The PDK used here is IHP SG13G2 with a modified .lib file: the timing, capacitance and power values were changed, while the .lef, .gds and wire RC files are unchanged. All results below are for the modified .lib, and differ from what the original PDK gives.

**src/rtl/pipe_ctrl_pkg.sv**
```systemverilog
// rtl/pipe_ctrl_pkg.sv - shared core encodings for pipeline control and decode
package pipe_ctrl_pkg;

  // Pipeline control states; encodings are visible on state_out.
  typedef enum logic [2:0] {
    ST_RUN      = 3'd0,
    ST_FLUSH    = 3'd1,
    ST_DRAIN    = 3'd2,
    ST_SYS_WAIT = 3'd3,
    ST_SYS_EXIT = 3'd4
  } pipe_state_e;

  // Stages that must empty before a memory sync or syscall proceeds.
  localparam int unsigned DEF_PIPELINE_LENGTH = 5;

  // Architectural register index width.
  localparam int unsigned REG_ADDR_W = 5;

endpackage

```
**src/rtl/pipe_ctrl_hazard_detect.sv**
```systemverilog
// rtl/pipe_ctrl_hazard_detect.sv - combinational load-use hazard comparator
module hazard_detect
  import pipe_ctrl_pkg::*;
(
  input  logic                  ex_mem_read_i,
  input  logic [REG_ADDR_W-1:0] ex_rd_i,
  input  logic [REG_ADDR_W-1:0] rsa_i,
  input  logic [REG_ADDR_W-1:0] rsb_i,
  output logic                  load_use_o
);

  // Register 0 is hardwired, so a load targeting it never creates a dependency.
  assign load_use_o = ex_mem_read_i && (ex_rd_i != '0) &&
                      ((ex_rd_i == rsa_i) || (ex_rd_i == rsb_i));

endmodule

```
**src/rtl/pipe_ctrl.sv**
```systemverilog
// rtl/pipe_ctrl.sv - pipeline hazard, flush, drain and syscall sequencing
module pipe_ctrl
  import pipe_ctrl_pkg::*;
#(
  parameter int unsigned PIPELINE_LENGTH = DEF_PIPELINE_LENGTH
) (
  input  logic                  clk_in,
  input  logic                  reset_in,
  input  logic                  stall_in,
  input  logic                  memsync_in,
  input  logic                  syscall_in,
  input  logic [REG_ADDR_W-1:0] rsa_in,
  input  logic [REG_ADDR_W-1:0] rsb_in,
  input  logic                  ex_mem_read_in,
  input  logic [REG_ADDR_W-1:0] ex_rd_in,
  input  logic                  branch_taken_in,
  input  logic                  mem_busy_in,
  input  logic                  syscall_done_in,
  output logic                  stall_out,
  output logic                  bubble_out,
  output logic                  flush_decode_out,
  output logic                  flush_execute_out,
  output logic                  sysreq_out,
  output logic                  busy_out,
  output logic [2:0]            state_out
);

  localparam int unsigned       CNT_W    = $clog2(PIPELINE_LENGTH) + 1;
  localparam logic [CNT_W-1:0]  CNT_LOAD = CNT_W'(PIPELINE_LENGTH - 1);
  localparam logic [CNT_W-1:0]  CNT_ONE  = CNT_W'(1);

  pipe_state_e      state_q, state_d;
  logic [CNT_W-1:0] cnt_q, cnt_d;
  logic             sys_pend_q, sys_pend_d;
  logic             load_use;

  logic stall_raw, bubble_raw, flush_dec_raw, flush_ex_raw, sysreq_raw;

  hazard_detect u_hazard_detect (
    .ex_mem_read_i (ex_mem_read_in),
    .ex_rd_i       (ex_rd_in),
    .rsa_i         (rsa_in),
    .rsb_i         (rsb_in),
    .load_use_o    (load_use)
  );

  // State, drain counter and syscall-pending bit; external stall freezes all three.
  always_ff @(posedge clk_in or posedge reset_in) begin
    if (reset_in) begin
      state_q    <= ST_RUN;
      cnt_q      <= '0;
      sys_pend_q <= 1'b0;
    end else if (!stall_in) begin
      state_q    <= state_d;
      cnt_q      <= cnt_d;
      sys_pend_q <= sys_pend_d;
    end
  end

  // Next-state and control outputs; in RUN, branch beats syscall beats memsync beats load-use.
  always_comb begin
    state_d       = state_q;
    cnt_d         = cnt_q;
    sys_pend_d    = sys_pend_q;
    stall_raw     = 1'b0;
    bubble_raw    = 1'b0;
    flush_dec_raw = 1'b0;
    flush_ex_raw  = 1'b0;
    sysreq_raw    = 1'b0;
    case (state_q)
      ST_RUN: begin
        if (branch_taken_in) begin
          flush_dec_raw = 1'b1;
          flush_ex_raw  = 1'b1;
          state_d       = ST_FLUSH;
        end else if (syscall_in || memsync_in) begin
          state_d    = ST_DRAIN;
          cnt_d      = CNT_LOAD;
          sys_pend_d = syscall_in;
        end else if (load_use) begin
          stall_raw  = 1'b1;
          bubble_raw = 1'b1;
        end
      end
      ST_FLUSH: begin
        flush_dec_raw = 1'b1;
        state_d       = ST_RUN;
      end
      ST_DRAIN: begin
        stall_raw  = 1'b1;
        bubble_raw = 1'b1;
        if ((cnt_q == '0) && !mem_busy_in) begin
          if (sys_pend_q) begin
            state_d = ST_SYS_WAIT;
            // Only pulse on the cycle the transition actually commits.
            sysreq_raw = !stall_in;
          end else begin
            state_d = ST_RUN;
          end
        end else if (cnt_q != '0) begin
          cnt_d = cnt_q - CNT_ONE;
        end
      end
      ST_SYS_WAIT: begin
        stall_raw  = 1'b1;
        bubble_raw = 1'b1;
        if (syscall_done_in) begin
          state_d    = ST_SYS_EXIT;
          sys_pend_d = 1'b0;
        end
      end
      ST_SYS_EXIT: begin
        flush_dec_raw = 1'b1;
        state_d       = ST_RUN;
      end
      default: begin
        state_d = ST_RUN;
      end
    endcase
  end

  // All outputs forced low while reset is held, even those decoded from live inputs.
  assign stall_out         = stall_raw     & ~reset_in;
  assign bubble_out        = bubble_raw    & ~reset_in;
  assign flush_decode_out  = flush_dec_raw & ~reset_in;
  assign flush_execute_out = flush_ex_raw  & ~reset_in;
  assign sysreq_out        = sysreq_raw    & ~reset_in;
  assign busy_out          = (state_q != ST_RUN) & ~reset_in;
  assign state_out         = reset_in ? 3'd0 : state_q;

endmodule

```
**config.mk**
```make
export PLATFORM = ihp-sg13g2
export DESIGN_NAME = pipe_ctrl
export DESIGN_NICKNAME = d
export VERILOG_FILES = /design/src/rtl/pipe_ctrl_pkg.sv /design/src/rtl/pipe_ctrl_hazard_detect.sv /design/src/rtl/pipe_ctrl.sv
export SDC_FILE = /design/constraint.sdc
export NUM_CORES = 1
export LEC_CHECK = 0
export BUFFER_PORTS_ARGS = -buffer_cell sg13g2_buf_4
export CORE_AREA = 18 18 81 84
export CTS_CLUSTER_SIZE = 4
export DETAILED_ROUTE_END_ITERATION = 8
export DIE_AREA = 0 0 99 102
export LIB_FILES = /design/modified/sg13g2_stdcell_typ_1p20V_25C.lib
export PLACE_DENSITY = 0.62
export SETUP_SLACK_MARGIN = 0.4
export SYNTH_ARGS = -nofsm -noshare
export SYNTH_HDL_FRONTEND = slang
export SYNTH_SLANG_ARGS = --single-unit
```
**constraint.sdc**
```tcl
create_clock -name clk_in -period 2.06 [get_ports clk_in]
set_input_delay 0.412 -clock clk_in [delete_from_list [all_inputs] [get_ports clk_in]]
set_output_delay 0.412 -clock clk_in [all_outputs]
set_load 0.05 [all_outputs]
```
**ihp-sg13g2_excerpts/config.mk**
```make
# Excerpt of ihp-sg13g2/config.mk
# The design's config.mk overrides what is set with ?=.
export DONT_USE_CELLS += \
sg13g2_lgcp_1 \
sg13g2_sighold \
sg13g2_slgcp_1 \
sg13g2_dfrbp_2
export IO_PLACER_V ?= Metal2
export IO_PLACER_H ?= Metal3
export MIN_ROUTING_LAYER    ?= Metal2
export MAX_ROUTING_LAYER    ?= Metal5
```
**ihp-sg13g2_excerpts/tech.lef**
```lef
# Excerpt of ihp-sg13g2/lef/sg13g2_tech.lef
LAYER Metal2
  TYPE ROUTING ;
  DIRECTION VERTICAL ;
  PITCH 0.48 ;
  WIDTH 0.20 ;
END Metal2
LAYER Metal3
  TYPE ROUTING ;
  DIRECTION HORIZONTAL ;
  PITCH 0.42 ;
  WIDTH 0.20 ;
END Metal3
LAYER Metal4
  TYPE ROUTING ;
  DIRECTION VERTICAL ;
  PITCH 0.48 ;
  WIDTH 0.20 ;
END Metal4
LAYER Metal5
  TYPE ROUTING ;
  DIRECTION HORIZONTAL ;
  PITCH 0.42 ;
  WIDTH 0.20 ;
END Metal5
# Excerpt of ihp-sg13g2/lef/sg13g2_stdcell.lef
SITE CoreSite
  CLASS CORE ;
  SIZE 0.48 BY 3.78 ;
END CoreSite
```
**ihp-sg13g2_excerpts/setRC.tcl**
```tcl
# Excerpt of ihp-sg13g2/setRC.tcl
# kohm/um and pF/um, for estimates until the routed wires are extracted.
set_layer_rc -layer Metal2 -resistance 2.53519E-03 -capacitance 1.69121E-04
set_layer_rc -layer Metal3 -resistance 1.54329E-03 -capacitance 1.82832E-04
set_layer_rc -layer Metal4 -resistance 6.31424E-04 -capacitance 1.66454E-04
set_layer_rc -layer Metal5 -resistance 6.84051E-04 -capacitance 8.57431E-05
set_wire_rc -signal -resistance 2.07259E-03 -capacitance 1.73072E-04
set_wire_rc -clock -resistance 2.48603E-03 -capacitance 1.44812E-04
```
**ihp-sg13g2_excerpts/modified/cells.lib**
```liberty
/* modified .lib: these are not the original PDK's values */
/* Excerpt of the modified library that the flow read. It holds, for a selection of cell families,
   the type with the most instances after synthesis of run 1. It also covers part of the worst setup
   path after layout of run 1. Delay tables are given for some arcs of that path, cut to the rows
   and columns near its slews and loads. Further tables are examples, with their first few index
   points only. Everything else is left out. */
/* /design/modified/sg13g2_stdcell_typ_1p20V_25C.lib (modified) */
library (sg13g2_stdcell_typ_1p20V_25C) {
  delay_model : table_lookup;
  capacitive_load_unit (1,pf);
  leakage_power_unit : "1pW";
  time_unit : "1ns";
  voltage_unit : "1V";
  input_threshold_pct_fall : 50;
  input_threshold_pct_rise : 50;
  nom_voltage : 1.2;
  output_threshold_pct_fall : 50;
  output_threshold_pct_rise : 50;
  slew_lower_threshold_pct_fall : 20;
  slew_lower_threshold_pct_rise : 20;
  slew_upper_threshold_pct_fall : 80;
  slew_upper_threshold_pct_rise : 80;
  power_lut_template (POWER_7x7ds1) {
    variable_1 : input_transition_time;
    variable_2 : total_output_net_capacitance;
  }
  lu_table_template (TIMING_DELAY_7x7ds1) {
    variable_1 : input_net_transition;
    variable_2 : total_output_net_capacitance;
  }
  power_lut_template (passive_POWER_7x1ds1) {
    variable_1 : input_transition_time;
  }
  cell (sg13g2_a21oi_1) {
    area : 9.072;
    cell_leakage_power : 103.029;
    pin (Y) {
      direction : "output";
      function : "!((A1*A2)+B1)";
      max_capacitance : 0.3;
      timing () {
        related_pin : "A1";
        timing_sense : negative_unate;
        timing_type : combinational;
        cell_rise (TIMING_DELAY_7x7ds1) {
          index_1 ("0.0186, 0.0966, 0.174");
          index_2 ("0.001, 0.0234, 0.039");
          values ( \
            "0.0328371, 0.125092, 0.188115", \
            "0.0508535, 0.147813, 0.211133", \
            "0.0607156, 0.166916, 0.231042" \
          );
        }
      }
    }
    pin (A1) {
      direction : "input";
      capacitance : 0.0022303;
    }
    pin (A2) {
      direction : "input";
      capacitance : 0.00225662;
    }
    pin (B1) {
      direction : "input";
      capacitance : 0.00212993;
    }
  }
  cell (sg13g2_and2_1) {
    area : 9.072;
    pin (X) {
      direction : "output";
      function : "(A*B)";
      max_capacitance : 0.3;
      timing () {
        related_pin : "A";
        timing_sense : positive_unate;
        timing_type : combinational;
        cell_rise (TIMING_DELAY_7x7ds1) {
          index_1 ("0.0186, 0.0966");
          index_2 ("0.001, 0.0234");
          values ( \
            "0.0570158, 0.116171", \
            "0.084699, 0.144691" \
          );
        }
      }
    }
    pin (A) {
      direction : "input";
      capacitance : 0.00239001;
    }
    pin (B) {
      direction : "input";
      capacitance : 0.00238395;
    }
  }
  cell (sg13g2_and3_1) {
    area : 12.7008;
    cell_leakage_power : 168.661;
    pin (X) {
      direction : "output";
      function : "(A*B*C)";
      max_capacitance : 0.3;
    }
    pin (A) {
      direction : "input";
      capacitance : 0.00238358;
    }
    pin (B) {
      direction : "input";
      capacitance : 0.00236355;
    }
    pin (C) {
      direction : "input";
      capacitance : 0.00237113;
    }
  }
  cell (sg13g2_buf_1) {
    area : 7.2576;
    cell_leakage_power : 91.5631;
    pin (X) {
      direction : "output";
      function : "A";
      max_capacitance : 0.3;
    }
    pin (A) {
      direction : "input";
      capacitance : 0.00208232;
    }
  }
  cell (sg13g2_buf_4) {
    area : 14.5152;
    pin (X) {
      direction : "output";
      function : "A";
      max_capacitance : 1.2;
      timing () {
        related_pin : "A";
        timing_sense : positive_unate;
        timing_type : combinational;
        cell_rise (TIMING_DELAY_7x7ds1) {
          index_1 ("0.0186, 0.0966, 0.174");
          index_2 ("0.001, 0.0936");
          values ( \
            "0.058816, 0.121572", \
            "0.0934265, 0.157164", \
            "0.117917, 0.183707" \
          );
        }
      }
    }
    pin (A) {
      direction : "input";
      capacitance : 0.00340598;
    }
  }
  cell (sg13g2_dfrbpq_1) {
    area : 48.9888;
    cell_leakage_power : 275.679;
    pin (Q) {
      direction : "output";
      function : "IQ";
      max_capacitance : 0.3;
      timing () {
        related_pin : "CLK";
        timing_sense : non_unate;
        timing_type : rising_edge;
        cell_fall (TIMING_DELAY_7x7ds1) {
          index_1 ("0.0186, 0.0966, 0.174");
          index_2 ("0.001, 0.0234, 0.039");
          values ( \
            "0.186685, 0.253033, 0.294915", \
            "0.232192, 0.298692, 0.34074", \
            "0.262784, 0.329249, 0.371251" \
          );
        }
      }
    }
    pin (CLK) {
      direction : "input";
      capacitance : 0.00268659;
      internal_power () {
        rise_power (passive_POWER_7x1ds1) {
          index_1 ("0.0186, 0.0966, 0.174");
          values ( \
            "0.00894791, 0.00863501, 0.00865639" \
          );
        }
      }
    }
    pin (D) {
      direction : "input";
      capacitance : 0.00137703;
    }
    pin (RESET_B) {
      direction : "input";
      capacitance : 0.00493406;
    }
    ff (IQ,IQN) {
      clear : "RESET_B'";
      clocked_on : "CLK";
      next_state : "D";
    }
  }
  cell (sg13g2_inv_1) {
    area : 5.4432;
    cell_leakage_power : 38.432;
    pin (Y) {
      direction : "output";
      function : "!(A)";
      max_capacitance : 0.3;
      timing () {
        related_pin : "A";
        timing_sense : negative_unate;
        timing_type : combinational;
        cell_rise (TIMING_DELAY_7x7ds1) {
          index_1 ("0.0186, 0.0966");
          index_2 ("0.001, 0.0234");
          values ( \
            "0.0141896, 0.0585789", \
            "0.027485, 0.0878915" \
          );
        }
      }
    }
    pin (A) {
      direction : "input";
      capacitance : 0.00215059;
    }
  }
  cell (sg13g2_mux2_1) {
    area : 18.144;
    cell_leakage_power : 189.681;
    pin (X) {
      direction : "output";
      function : "(!S*A0)+(S*A1)";
      max_capacitance : 0.3;
      timing () {
        related_pin : "A0";
        timing_sense : positive_unate;
        timing_type : combinational;
        cell_rise (TIMING_DELAY_7x7ds1) {
          index_1 ("0.0186, 0.0966");
          index_2 ("0.001, 0.0234, 0.039");
          values ( \
            "0.0505456, 0.0957274, 0.124127", \
            "0.0732667, 0.118661, 0.147123" \
          );
        }
      }
    }
    pin (A0) {
      direction : "input";
      capacitance : 0.00230786;
    }
    pin (A1) {
      direction : "input";
      capacitance : 0.00239423;
    }
    pin (S) {
      direction : "input";
      capacitance : 0.00419176;
    }
  }
  cell (sg13g2_nand2_1) {
    area : 7.2576;
    cell_leakage_power : 45.4975;
    pin (Y) {
      direction : "output";
      function : "!(A*B)";
      max_capacitance : 0.3;
    }
    pin (A) {
      direction : "input";
      capacitance : 0.00219331;
    }
    pin (B) {
      direction : "input";
      capacitance : 0.00226337;
    }
  }
  cell (sg13g2_nand4_1) {
    area : 10.8864;
    pin (Y) {
      direction : "output";
      function : "!(A*B*C*D)";
      max_capacitance : 0.3;
      timing () {
        related_pin : "B";
        timing_sense : negative_unate;
        timing_type : combinational;
        cell_fall (TIMING_DELAY_7x7ds1) {
          index_1 ("0.0186, 0.0966");
          index_2 ("0.001, 0.0234");
          values ( \
            "0.0598275, 0.209326", \
            "0.0815678, 0.236229" \
          );
        }
      }
    }
    pin (A) {
      direction : "input";
      capacitance : 0.00218198;
    }
    pin (B) {
      direction : "input";
      capacitance : 0.00228786;
    }
    pin (C) {
      direction : "input";
      capacitance : 0.00230209;
    }
    pin (D) {
      direction : "input";
      capacitance : 0.0022795;
    }
  }
  cell (sg13g2_nor2_1) {
    area : 7.2576;
    cell_leakage_power : 59.7049;
    pin (Y) {
      direction : "output";
      function : "!(A+B)";
      max_capacitance : 0.3;
      internal_power () {
        related_pin : "B";
        rise_power (POWER_7x7ds1) {
          index_1 ("0.0186, 0.0966");
          index_2 ("0.001, 0.0234, 0.039");
          values ( \
            "0.00145998, 0.00173305, 0.00173469", \
            "0.00140546, 0.0015675, 0.00159072" \
          );
        }
      }
    }
    pin (A) {
      direction : "input";
      capacitance : 0.00231092;
    }
    pin (B) {
      direction : "input";
      capacitance : 0.00221849;
    }
  }
  cell (sg13g2_nor4_2) {
    area : 21.7728;
    pin (Y) {
      direction : "output";
      function : "!(A+B+C+D)";
      max_capacitance : 0.6;
      timing () {
        related_pin : "A";
        timing_sense : negative_unate;
        timing_type : combinational;
        cell_rise (TIMING_DELAY_7x7ds1) {
          index_1 ("0.0186, 0.0966");
          index_2 ("0.001, 0.0468");
          values ( \
            "0.0811789, 0.281863", \
            "0.0997618, 0.300848" \
          );
        }
      }
    }
    pin (A) {
      direction : "input";
      capacitance : 0.00437675;
    }
    pin (B) {
      direction : "input";
      capacitance : 0.00434504;
    }
    pin (C) {
      direction : "input";
      capacitance : 0.00431077;
    }
    pin (D) {
      direction : "input";
      capacitance : 0.00420582;
    }
  }
  cell (sg13g2_o21ai_1) {
    area : 9.072;
    cell_leakage_power : 110.177;
    pin (Y) {
      direction : "output";
      function : "!((A1+A2)*B1)";
      max_capacitance : 0.3;
      timing () {
        related_pin : "A1";
        timing_sense : negative_unate;
        timing_type : combinational;
        cell_rise (TIMING_DELAY_7x7ds1) {
          index_1 ("0.0186, 0.0966");
          index_2 ("0.001, 0.0234");
          values ( \
            "0.062831, 0.210209", \
            "0.0896274, 0.24067" \
          );
        }
      }
    }
    pin (A1) {
      direction : "input";
      capacitance : 0.00246123;
    }
    pin (A2) {
      direction : "input";
      capacitance : 0.00243864;
    }
    pin (B1) {
      direction : "input";
      capacitance : 0.00234303;
    }
  }
  cell (sg13g2_or4_1) {
    area : 14.5152;
    cell_leakage_power : 107.975;
    pin (X) {
      direction : "output";
      function : "(A+B+C+D)";
      max_capacitance : 0.3;
      timing () {
        related_pin : "A";
        timing_sense : positive_unate;
        timing_type : combinational;
        cell_rise (TIMING_DELAY_7x7ds1) {
          index_1 ("0.0186, 0.0966");
          index_2 ("0.001, 0.0234, 0.039");
          values ( \
            "0.075656, 0.153654, 0.203141", \
            "0.123906, 0.201732, 0.251236" \
          );
        }
      }
    }
    pin (A) {
      direction : "input";
      capacitance : 0.00188913;
    }
    pin (B) {
      direction : "input";
      capacitance : 0.00182292;
    }
    pin (C) {
      direction : "input";
      capacitance : 0.001799;
    }
    pin (D) {
      direction : "input";
      capacitance : 0.00173907;
    }
  }
  cell (sg13g2_xor2_1) {
    area : 14.5152;
    cell_leakage_power : 206.995;
    pin (X) {
      direction : "output";
      function : "(A^B)";
      max_capacitance : 0.3;
      timing () {
        related_pin : "A";
        timing_sense : non_unate;
        timing_type : combinational;
        cell_rise (TIMING_DELAY_7x7ds1) {
          index_1 ("0.0186, 0.0966, 0.174");
          index_2 ("0.001, 0.0234");
          values ( \
            "0.0393466, 0.127747", \
            "0.0585175, 0.149924", \
            "0.0702495, 0.168592" \
          );
        }
      }
      internal_power () {
        related_pin : "B";
        rise_power (POWER_7x7ds1) {
          index_1 ("0.0186, 0.0966");
          index_2 ("0.001, 0.0234");
          values ( \
            "0.00779263, 0.00733346", \
            "0.00702842, 0.00696754" \
          );
        }
      }
    }
    pin (A) {
      direction : "input";
      capacitance : 0.00390678;
    }
    pin (B) {
      direction : "input";
      capacitance : 0.00349221;
    }
  }
}
```
(results with the modified .lib)
* Word-level counts from Yosys, hierarchy flattened
Index checks and enable logic that the tools add are counted.
Storage, ports and cells: register bits 8, output and inout bits 9
Operators by class: add/subtract/negate cells 1, equality and inequality tests 13, muxes and demuxes 26, bitwise gates (word level) 7, reductions and logical operators 19
Operators by type and width (number):
- $mux 4 | 4
- $mux 3 | 5
- $ne 2x2->1 const B | 6
- $mux 1 | 11
- $eq 5x5->1 | 2
- $pmux 3 s3 | 1
- $pmux 4 s2 | 1
- $eq 3x2->1 const B | 2
- $pmux 1 s2 | 3
- $reduce_and 6->1 | 1
- $and 1x1->1 | 5
- $reduce_and 5->1 | 1
- $reduce_bool 5->1 | 1
- $logic_not 4->1 | 1
- $reduce_and 4->1 | 1
- $reduce_bool 2->1 | 2
- $reduce_bool 4->1 | 1
- $reduce_or 2->1 | 2
- $sub 4x1->4 const B | 1
- $eq 3x1->1 const B | 1
- $eq 3x3->1 const B | 1
- $logic_and 1x1->1 | 3
- $logic_not 3->1 | 1
- $ne 3x3->1 const B | 1
- 5 further kinds | 8

* Longest topological paths before layout
Gate-level depths: netlist of run 1.
depth in word-level cells 8, depth in mapped cells 6

* Cells and area by module
A second synthesis of run 1 with hierarchy kept.
Second synthesis, totals: cells, all modules 87, area, all modules 1244.7 um^2
Modules (own cells, without submodules):
- pipe_ctrl | instances 1, cells an instance 70, area an instance 1030.6 um^2, seq. area each 391.9 um^2
- hazard_detect | instances 1, cells an instance 17, area an instance 214.1 um^2, seq. area each 0.0 um^2

* Worst setup path after synthesis of run 1
Ideal clock, no wire load.
path kind input port to output port, start in branch_taken_in, end out stall_out, arrival 1.341 ns, setup slack 0.307 ns, cell stages on the path 5, path buffers 1, cells stage by stage nor4_1 -> and2_1 -> nand4_1 -> o21ai_1 -> buf_1
Between the ends: word-level cells in the longest chain between the ends 3
RTL lines:
- from (decl) | RTL line pipe_ctrl.sv:16 | input logic branch_taken_in,
- $mux 1
- $pmux 1 s2
- $and 1x1->1
- to (decl) | RTL line pipe_ctrl.sv:19 | output logic stall_out,
No other way between the ends.

* Worst setup path after layout of run 1
start reg state_q[2], end out stall_out
Between the ends: word-level cells in the longest chain between the ends 4, elaborated cells between the ends (all ways) 6, those cells by class eq/ne (2); mux (1); bitwise (1); reduce/logical (2)
RTL lines:
- from (decl) | RTL line pipe_ctrl.sv:32 | pipe_state_e state_q, state_d;
- from (signal assigned) | RTL line pipe_ctrl.sv:54 | state_q <= state_d;
- $eq 3x2->1 | RTL line pipe_ctrl.sv:70 | case (state_q)
- $reduce_or 2->1 (no line)
- $pmux 1 s2 (*) | RTL line pipe_ctrl.sv:70
- $and 1x1->1 (*) | RTL line pipe_ctrl.sv:123 | assign stall_out = stall_raw & ~reset_in;
Every way passes the cells marked *; elsewhere a longest branch is shown, timed or not.

* Use of the excerpt's cells after synthesis of run 1
Cells by type:
- nor2_1 | number 12, total area 87.1 um^2
- xor2_1 | number 10, total area 145.2 um^2
- dfrbpq_1 | number 8, total area 391.9 um^2
- a21oi_1 | number 6, total area 54.4 um^2
- inv_1 | number 6, total area 32.7 um^2
- nand2_1 | number 5, total area 36.3 um^2
- mux2_1 | number 3, total area 54.4 um^2
- o21ai_1 | number 3, total area 27.2 um^2
- buf_1 | number 3, total area 21.8 um^2
- or4_1 | number 2, total area 29.0 um^2
- and3_1 | number 2, total area 25.4 um^2
- nand4_1 | number 2, total area 21.8 um^2
- and2_1 | number 1, total area 9.1 um^2
- other types (12) | number 32, total area 342.8 um^2
- total | number 95, total area 1279.1 um^2

* Worst setup path after layout of run 1, arc by arc
With extracted wires. A load is pins plus wire; the timer also models wire resistance, so a delay can differ from the table's value at that load.
Start of the path: path kind flip-flop to output port, clock arrival at the launching flip-flop 0.1198 ns
Arcs:
- dfrbpq_1 | pins CLK->Q, edge in and out rise->fall, input wire delay 0.0000 ns, input transition 0.0363 ns, output load 0.0144 pF, arc delay 0.2368 ns
- buf_1 | pins A->X, edge in and out fall->fall, input wire delay 0.0002 ns, input transition 0.0634 ns, output load 0.0198 pF, arc delay 0.0983 ns
- nor4_2 | pins A->Y, edge in and out fall->rise, input wire delay 0.0002 ns, input transition 0.0581 ns, output load 0.0073 pF, arc delay 0.1183 ns
- and2_1 | pins A->X, edge in and out rise->rise, input wire delay 0.0001 ns, input transition 0.0937 ns, output load 0.0042 pF, arc delay 0.0922 ns
- nand4_1 | pins B->Y, edge in and out rise->fall, input wire delay 0.0000 ns, input transition 0.0279 ns, output load 0.0038 pF, arc delay 0.0814 ns
- o21ai_1 | pins A1->Y, edge in and out fall->rise, input wire delay 0.0000 ns, input transition 0.0669 ns, output load 0.0093 pF, arc delay 0.1351 ns
- buf_4 | pins A->X, edge in and out rise->rise, input wire delay 0.0001 ns, input transition 0.1176 ns, output load 0.0526 pF, arc delay 0.1355 ns
At the end point: arrival 1.0186 ns, data required time 1.6480 ns, setup slack 0.6294 ns

(results with the modified .lib)
==> impl_metrics.ini, run 1 <==
[outcome]
status = complete, no violations

[power]
p_total_mw = 0.6733
ir_drop_mv = 2.748
pwr_density_cell_nw_per_um2 = 376.4
p_leak_nw = 165.4

[timing]
rsz0062_at_grt = false
hold_violations = 0
fin_crit_sh_pct = 69.45
slew_viol_final = 0
finalSetupTns_ns = 0
fmax_mhz = 699.0
skew_ns = 0.004943
drv_fanout = 0
worst_slew_pin_slew_ns = 0.1799
fin_crit_ns = 1.431
slew_headroom_pct = 92.82
setup_slack_ns = 0.6294
setup_viol = 0

[worst_setup_path]
critPathLaunchType = register
worstPathCellList = buf_1 -> nor4_2 -> and2_1 -> nand4_1 -> o21ai_1 -> buf_4
setup.worst_path.class = register to output pin
cp-end-kind = output pin
cpPeakStageDelay_ns = 0.24
r2r_slack_ns = 0.90
worstPathArrival_ns = 1.02
crit_slowest_cell = dfrbpq_1
crit_fanout = 6
required_ns = 1.65

[routing]
drcViolationCount = 0
wire_per_inst_um = 24.60
dr.pass1.iters = 4
vias = 793
routed_via_density = 6.053
antenna_left = 0
drt_iter0_drc = 31
routed_wl_mm = 3.223

[clock_network]
cts_buffers = 3
cts_sinks = 8
htreeDepth = 1
ctsResizeCount = 0
clk_latency_ns = 0.12
holdBufCountCts = 0
clk_pin_slew_worst_paths_ns = 0.04
cts_tree = built
clockBufferDepth = 2
cts_setup_buffers = 0
root_buffer = buf_2

[min_path]
min_path_type = register to register

[placed_design]
dpl.cell_count = 128
dp_hpwl_mm = 2.729
dp_slack_ns = 0.6506
io_buffer_count = 32
gp_congestion = 0.5522

[layout]
diodes = 0
nets = 157
post-route-util_pct = 44.62
drive_above_1_share_pct = 28.24
fillers = 250
layout.cells.non_filler = 131
syn_to_final_growth_pct = 39.86

[synth]
ys_seq_area_share_pct = 30.64
synth_comb_area_leader = simple AND/OR/NAND/NOR gates
synth_nets = 119
synth-simple-area-share_pct = 36.60
ys_types = 25
synthCells = 95
ys_ff_latch = 8
synth_area_per_cell_um2 = 13.46
post-synth-top-area-cell = dfrbpq_1
synth_compound_area_share_pct = 11.34
synth_common_cells = 12 x nor2_1, 10 x xor2_1, 8 x dfrbpq_1
synth_warnings = 1
synthTopCellsByArea = dfrbpq_1 31%, xor2_1 11%, nor2_1 6.8%
synth_ff_type = dfrbpq_1
synthDominantCellAreaShare_pct = 30.64
syn_area_um2 = 1279
synth_xor_area_share_pct = 11.35
yosysMostFrequentCell = nor2_1
synth_mux_area_share_pct = 5.816

[floorplanning]
rows = 17
start_util_pct = 31.90
die_h_um = 102
dieArea_um2 = 10100
io_pins = 33
n_tap_cell = 0
fp.dieW_um = 99
core_um2 = 4010

[global_route]
antenna_found_initial = 0
globalRouteOverflowTotal = 0
grt_max_degree = 9
grtUsageTotal_pct = 4.902
grt_pass1_vias = 829
grt_first_pass_wirelength_mm = 5.385

[job]
max_cap_viol_count = 0
==> through the flow <==
stage,hold WS (ns),cell area [µm²]
after floorplan,0.2770,1297
after global placement,0.2970,1762
after detailed placement,0.2975,1762
after CTS,0.3135,1789
after global routing,0.3400,1789
final,0.3154,1789
==> sequential cells by signal, summed over array words and instances, names as in the netlist <==
signal	count
cnt_q	4
state_q	3
sys_pend_q	1
==> metal layers <==
metal	wire, µm	vias to the layer above	global-route usage [%]	share of wire, %
Metal4	79	0	0	2.5
Metal1	-	417	-	-
Metal5	0	-	0	0
Metal3	1503	15	7.990	47
Metal2	1639	361	11.99	51
==> cells by family after synthesis <==
family | count (synthesis)
compound gates | 14
xor+xnor | 10
buf+inv | 9
flops | 8
mux | 4
simple gates | 50
==> worst max-delay path, delay by kind of cell, from the launching register on <==
| family | cells | cell delay (ns) |
|---|---|---|
| simple gates | 3 | 0.29 |
| buf+inv | 2 | 0.24 |
| flops | 1 | 0.24 |
| compound gates | 1 | 0.14 |
==> worst paths after layout <==
path,depth (start not counted),start,endpoint
min,2,cnt_q[3],cnt_q[3]
max in group asynchronous,3,reset_in,cnt_q[1]
max,6,state_q[2],stall_out
min reg2reg,2,cnt_q[3],cnt_q[3]
min in group asynchronous,3,reset_in,state_q[1]
max reg2reg,4,cnt_q[0],state_q[0]
==> power by group <==
part | internal [mW] | switching [mW]
registers | 0.236 | 0.0333
logic | 0.136 | 0.219
clock network | 0.0167 | 0.0327
total | 0.388 | 0.285
==> cells in the final DEF (no fill, tap or decap), drive strengths merged, types with 4 or more instances in the layout <==
| cell type | instances |
|---|---|
| buf | 39 |
| a21oi | 6 |
| dfrbpq | 8 |
| nor3 | 6 |
| inv | 6 |
| nor2 | 12 |
| mux2 | 4 |
| xor2 | 10 |
| nand2 | 5 |
| nor4 | 7 |
==> area by class of cell <==
class,instances,area [µm²],area share (%)
clock buffers,3,27.22,1.521
flip-flops and latches,8,391.9,21.91
multi-input cells,78,843.7,47.16
repair buffers,36,493.5,27.59
inverters,6,32.66,1.826
No activity file was read; power rests on OpenSTA's default activity.
==> run 2, diff against run 1 <==
PLACE_DENSITY = 0.64   (was 0.62)
clock period = 1.2 ns   (was 2.06 ns; I/O delays follow)
(results with the modified .lib)
==> run 2 against run 1 <==
Worst setup slack worse by 0.60 ns; sequential share of layout area down 3.9 points; core utilization grew 11 points; register-to-register slack got worse by 0.75 ns; non-clock buffer count is 22 higher; total power increased by 120%; wire length is 24% higher; combinational power grew to 2.6 times the previous value; sequential power grew 70%; clock skew is 0.0020 ns lower; hold slack worse by 0.0026 ns; via count up 13%; critical endpoint is now sysreq_out; largest cell class unchanged.
==> impl_metrics.ini, run 2 (synthesized netlist as in run 1, its figures left out) <==
[placed_design]
dp_slack_ns = 0.1129
place_area_um2 = 1807
dp_hpwl_mm = 2.793
io_buffer_count = 32
gp_congestion = 0.5692
dpl.cell_count = 131

[floorplanning]
rows = 17
core_um2 = 4010
io_pins = 33
start_util_pct = 31.90
die_h_um = 102
dieArea_um2 = 10100
fp.dieW_um = 99
n_tap_cell = 0

[clock_network]
htreeDepth = 1
clockBufferDepth = 2
cts_sinks = 8
cts_buffers = 3
root_buffer = buf_2
holdBufCountCts = 0
clk_pin_slew_worst_paths_ns = 0.04
clk_latency_ns = 0.13
cts_tree = built

[layout]
drive_above_1_share_pct = 43.51
syn_to_final_growth_pct = 74.33
diodes = 0
regMostFlops = cnt_q
final_cell_area_um2 = 2230
final_cell_mix = 25 x buf_4, 18 x buf_1, 10 x xor2_1, 10 x buf_8
final_common_cell = buf_4
nets = 179
top_regs = cnt_q: 4 flops, state_q: 3 flops, sys_pend_q: 1 flops
largest_reg_flops = 4
fillers = 226
layout.cells.non_filler = 154

[power]
p_seq_share_pct = 30.9
p_switching_mw = 0.6274
ir_drop_mv = 3.954
p_int_mw = 0.8515
p_sw_share_pct = 42.42
p_leak_nw = 140.1
pwr_density_cell_nw_per_um2 = 663.2
clock_power_share_pct = 6.0
combPwrFrac_pct = 63.1

[global_route]
grtUsageTotal_pct = 5.204
globalRouteOverflowTotal = 0
grt_max_degree = 9
grt_first_pass_wirelength_mm = 5.695
grt_pass1_vias = 869
antenna_found_initial = 0

[timing]
worst_slew_pin_slew_ns = 0.1864
rsz0062_at_grt = true
slew_viol_final = 0
skew_ns = 0.002963
fmax_mhz = 857.1
hold_violations = 0
setup_slack_ns = 0.03325
fin_crit_sh_pct = 97.23
drv_fanout = 0
setup_viol = 0
fin_crit_ns = 1.167
slew_headroom_pct = 92.57

[worst_setup_path]
required_ns = 0.96
r2r_slack_ns = 0.15
cp-end-kind = output pin
critPathLaunchType = register
r2r_start = cnt_q[0]
crit_fanout = 4
worst_r2r_endpoint = state_q[0]
ff2ff_path_depth = 5
setup.worst_path.class = register to output pin
worstPathArrival_ns = 0.93

[routing]
vias = 898
drcViolationCount = 0
routed_wl_mm = 3.993
routed_via_density = 5.831
antenna_left = 0
wire_per_inst_um = 25.93
dr.pass1.iters = 4
drt_iter0_drc = 95

[outcome]
status = complete, no violations

[job]
max_cap_viol_count = 0

[min_path]
worstHoldPathCells = 3
worstHoldStart = syscall_in
min_path_type = input pin to register
worstHoldEndpoint = sys_pend_q
==> run 2: cell types whose count changed in the layout (fill, tap and decap cells not counted), sizes merged <==
cell / delta
buf: +23
==> run 2: repair_timing <==
item                       in CTS  in global routing
gates resized for setup        19                 22
setup endpoints to repair      17                 17
setup buffers                  12                  7
pin swaps                      10                  9
==> run 2: worst max-delay path by stage <==
stage,from,to,slack (ns),depth (start not counted)
after detailed placement,branch_taken_in,stall_out,0.11,6
after global placement,branch_taken_in,stall_out,0.12,6
after floorplan,state_q[1],stall_out,-0.19,6
final,state_q[2],sysreq_out,0.03,7
after CTS,state_q[2],stall_out,0.06,5
after global routing,state_q[2],sysreq_out,-0.04,7
==> run 2: final cells by class <==
type / instances / area [µm²] / area share, %
clock buffer: 4 / 34.47 / 1.546
inverter: 6 / 45.36 / 2.034
multi-input combinational: 78 / 936.2 / 41.99
sequential: 8 / 401.0 / 17.98
timing repair buffer: 58 / 812.9 / 36.45
==> run 2: worst max-delay path, stage by stage, from the launching register on <==
cell      delay [ns]
dfrbpq_2        0.24
buf_1           0.07
buf_8           0.06
nand2b_1        0.09
nor2_2          0.06
nand3_1         0.09
nor4_2          0.09
buf_8           0.10
==> run 2: routing by layer <==
layer	vias to the layer above	track usage [%]	routed length [µm]
Metal1	467	-	-
Metal2	385	13.68	2034
Metal3	46	7.544	1637
Metal4	0	0.2351	322
Metal5	-	0	0
==> run 2: power groups by stage <==
stage	logic [mW]	clock network, mW	registers [mW]
finish	0.933	0.0888	0.457
global route	1.01	0.103	0.466
CTS	0.735	0.0911	0.459
detailed placement	0.621	0	0.468
global placement	0.617	0	0.466
floorplan	0.454	0	0.439
==> run 2: stage by stage <==
stage / TNS (ns) / total power, mW / utilization (%) / hold WS [ns]
2_1_floorplan: -0.1860 / 0.8932 / - / 0.2927
3_3_place_gp: 0 / 1.083 / 45.07 / 0.3171
3_5_place_dp: 0 / 1.089 / 45.07 / 0.3176
4_1_cts: 0 / 1.284 / 50.45 / 0.3113
5_1_grt: -0.1152 / 1.579 / 55.61 / 0.3037
6_report: 0 / 1.479 / 55.61 / 0.3128
==> run 3, diff against run 2 <==
SETUP_SLACK_MARGIN = not set   (was 0.4)
(results with the modified .lib)
==> run 3 against run 2 <==
Non-clock buffer count fell by 16; worst setup slack gained 0.0018 ns; clock skew about the same; first-iteration DRC count is 67% lower; sequential cell count is the same; sequential share of layout area up 3.2 points; combinational power fell by 29%; hold slack improved by 0.0040 ns; critical path type unchanged; critical endpoint is now stall_out.
==> impl_metrics.ini, run 3 (synthesized netlist as in run 1, its figures left out) <==
[outcome]
status = complete, no violations

[floorplanning]
start_util_pct = 31.90
fp.dieW_um = 99
n_tap_cell = 0
io_pins = 33
die_h_um = 102
dieArea_um2 = 10100
rows = 17
core_um2 = 4010

[worst_setup_path]
cp-end-kind = output pin
crit_slowest_cell = dfrbpq_2
required_ns = 0.96
crit_fanout = 4
r2r_slack_ns = 0.08
worstPathArrival_ns = 0.92
cpPeakStageDelay_ns = 0.24
ff2ff_path_depth = 4
critPathLaunchType = register
r2r_start = cnt_q[0]
worstPathCellList = nor4_2 -> and2_1 -> nand4_1 -> o21ai_1 -> buf_4
cpLargestDelayFamily = simple AND/OR/NAND/NOR gates
worst_r2r_endpoint = state_q[0]
setup.worst_path.class = register to output pin
worst-path-buf-inv = 1

[clock_network]
cts_sinks = 8
holdBufCountCts = 0
cts_tree = built
clk_latency_ns = 0.13
clk_pin_slew_worst_paths_ns = 0.04
htreeDepth = 1
cts_buffers = 3
clockBufferDepth = 2
root_buffer = buf_2

[global_route]
grt_max_degree = 9
globalRouteOverflowTotal = 0
grt_first_pass_wirelength_mm = 5.328
antenna_found_initial = 0
grt_pass1_vias = 860
grtUsageTotal_pct = 4.735

[timing]
hold_violations = 0
slew_viol_final = 0
rsz0062_at_grt = true
worst_slew_pin_slew_ns = 0.1894
setup_viol = 0
slew_headroom_pct = 92.45
skew_ns = 0.002711
fin_crit_sh_pct = 97.08
fmax_mhz = 858.4
holdWs_ns = 0.3168
drv_fanout = 0
fin_crit_ns = 1.165

[routing]
routed_via_density = 5.964
routed_wl_mm = 3.426
drt_iter0_drc = 31
wire_per_inst_um = 24.83
drcViolationCount = 0
vias = 823
dr.pass1.iters = 4
antenna_left = 0

[power]
pwr_density_cell_nw_per_um2 = 649.3
p_leak_nw = 161.5
ir_drop_mv = 4.228
p_total_mw = 1.212

[layout]
final_cell_mix = 31 x buf_4, 11 x nor2_1, 11 x buf_1, 10 x xor2_1
final_common_cell = buf_4
largest_reg_flops = 4
regMostFlops = cnt_q
post-route-util_pct = 46.56
nets = 163
drive_above_1_share_pct = 29.71
layout.cells.non_filler = 138
diodes = 0
syn_to_final_growth_pct = 45.96
top_regs = cnt_q: 4 flops, state_q: 3 flops, sys_pend_q: 1 flops

[job]
max_cap_viol_count = 0

[min_path]
worstHoldEndpoint = sys_pend_q
worstHoldStart = syscall_in
min_path_type = input pin to register
worstHoldPathCells = 3

[placed_design]
dp_hpwl_mm = 2.797
io_buffer_count = 32
gp_congestion = 0.5530
dpl.cell_count = 130
-- run 3: worst max path at each step --
stage	cells past startpoint	slack (ns)	from	to
5_1_grt	5	-0.07	state_q[1]	bubble_out
2_1_floorplan	6	-0.19	state_q[1]	stall_out
3_3_place_gp	6	0.11	branch_taken_in	stall_out
3_5_place_dp	6	0.10	branch_taken_in	stall_out
4_1_cts	5	0.01	state_q[1]	stall_out
6_report	5	0.04	state_q[2]	stall_out
-- run 3: where the power goes --
group	total [mW]	internal (mW)	switching, mW
combinational	0.659	0.249	0.410
clock	0.0933	0.0341	0.0590
sequential	0.460	0.409	0.0516
-- run 3: per-stage QoR --
stage	setup TNS, ns	instance area [µm²]	setup WS, ns
2_1_floorplan	-0.1860	1303	-0.1860
3_3_place_gp	0	1778	0.1063
3_5_place_dp	0	1778	0.1048
4_1_cts	0	1814	0.01149
5_1_grt	-0.1366	1867	-0.06843
6_report	0	1867	0.03504
-- run 3: cell type report --
cell class	instances	area [µm²]
fillers	249	2143
multi-input cells	78	858.2
repair buffers	42	546.1
flip-flops and latches	8	395.5
clock buffers	4	34.47
inverters	6	32.66
-- run 3: what timing repair did --
item	4_1_cts	5_1_grt
setup endpoints to repair	2	3
resized for setup	1	3
pin swaps	0	2
setup buffers	0	4
-- run 3: per-layer routing --
metal	vias up	global-route usage (%)	wire length, µm
Metal2	374	11.10	1779
Metal1	432	-	-
Metal3	17	8.101	1566
Metal5	-	0	0
Metal4	0	0	79
-- run 3: worst min-delay path: cells and delay by family --
kind / cells / cell delay [ns]
multiplexers: 1 / 0.07
buffers and inverters: 1 / 0.05
AND/OR/NAND/NOR: 1 / 0.05
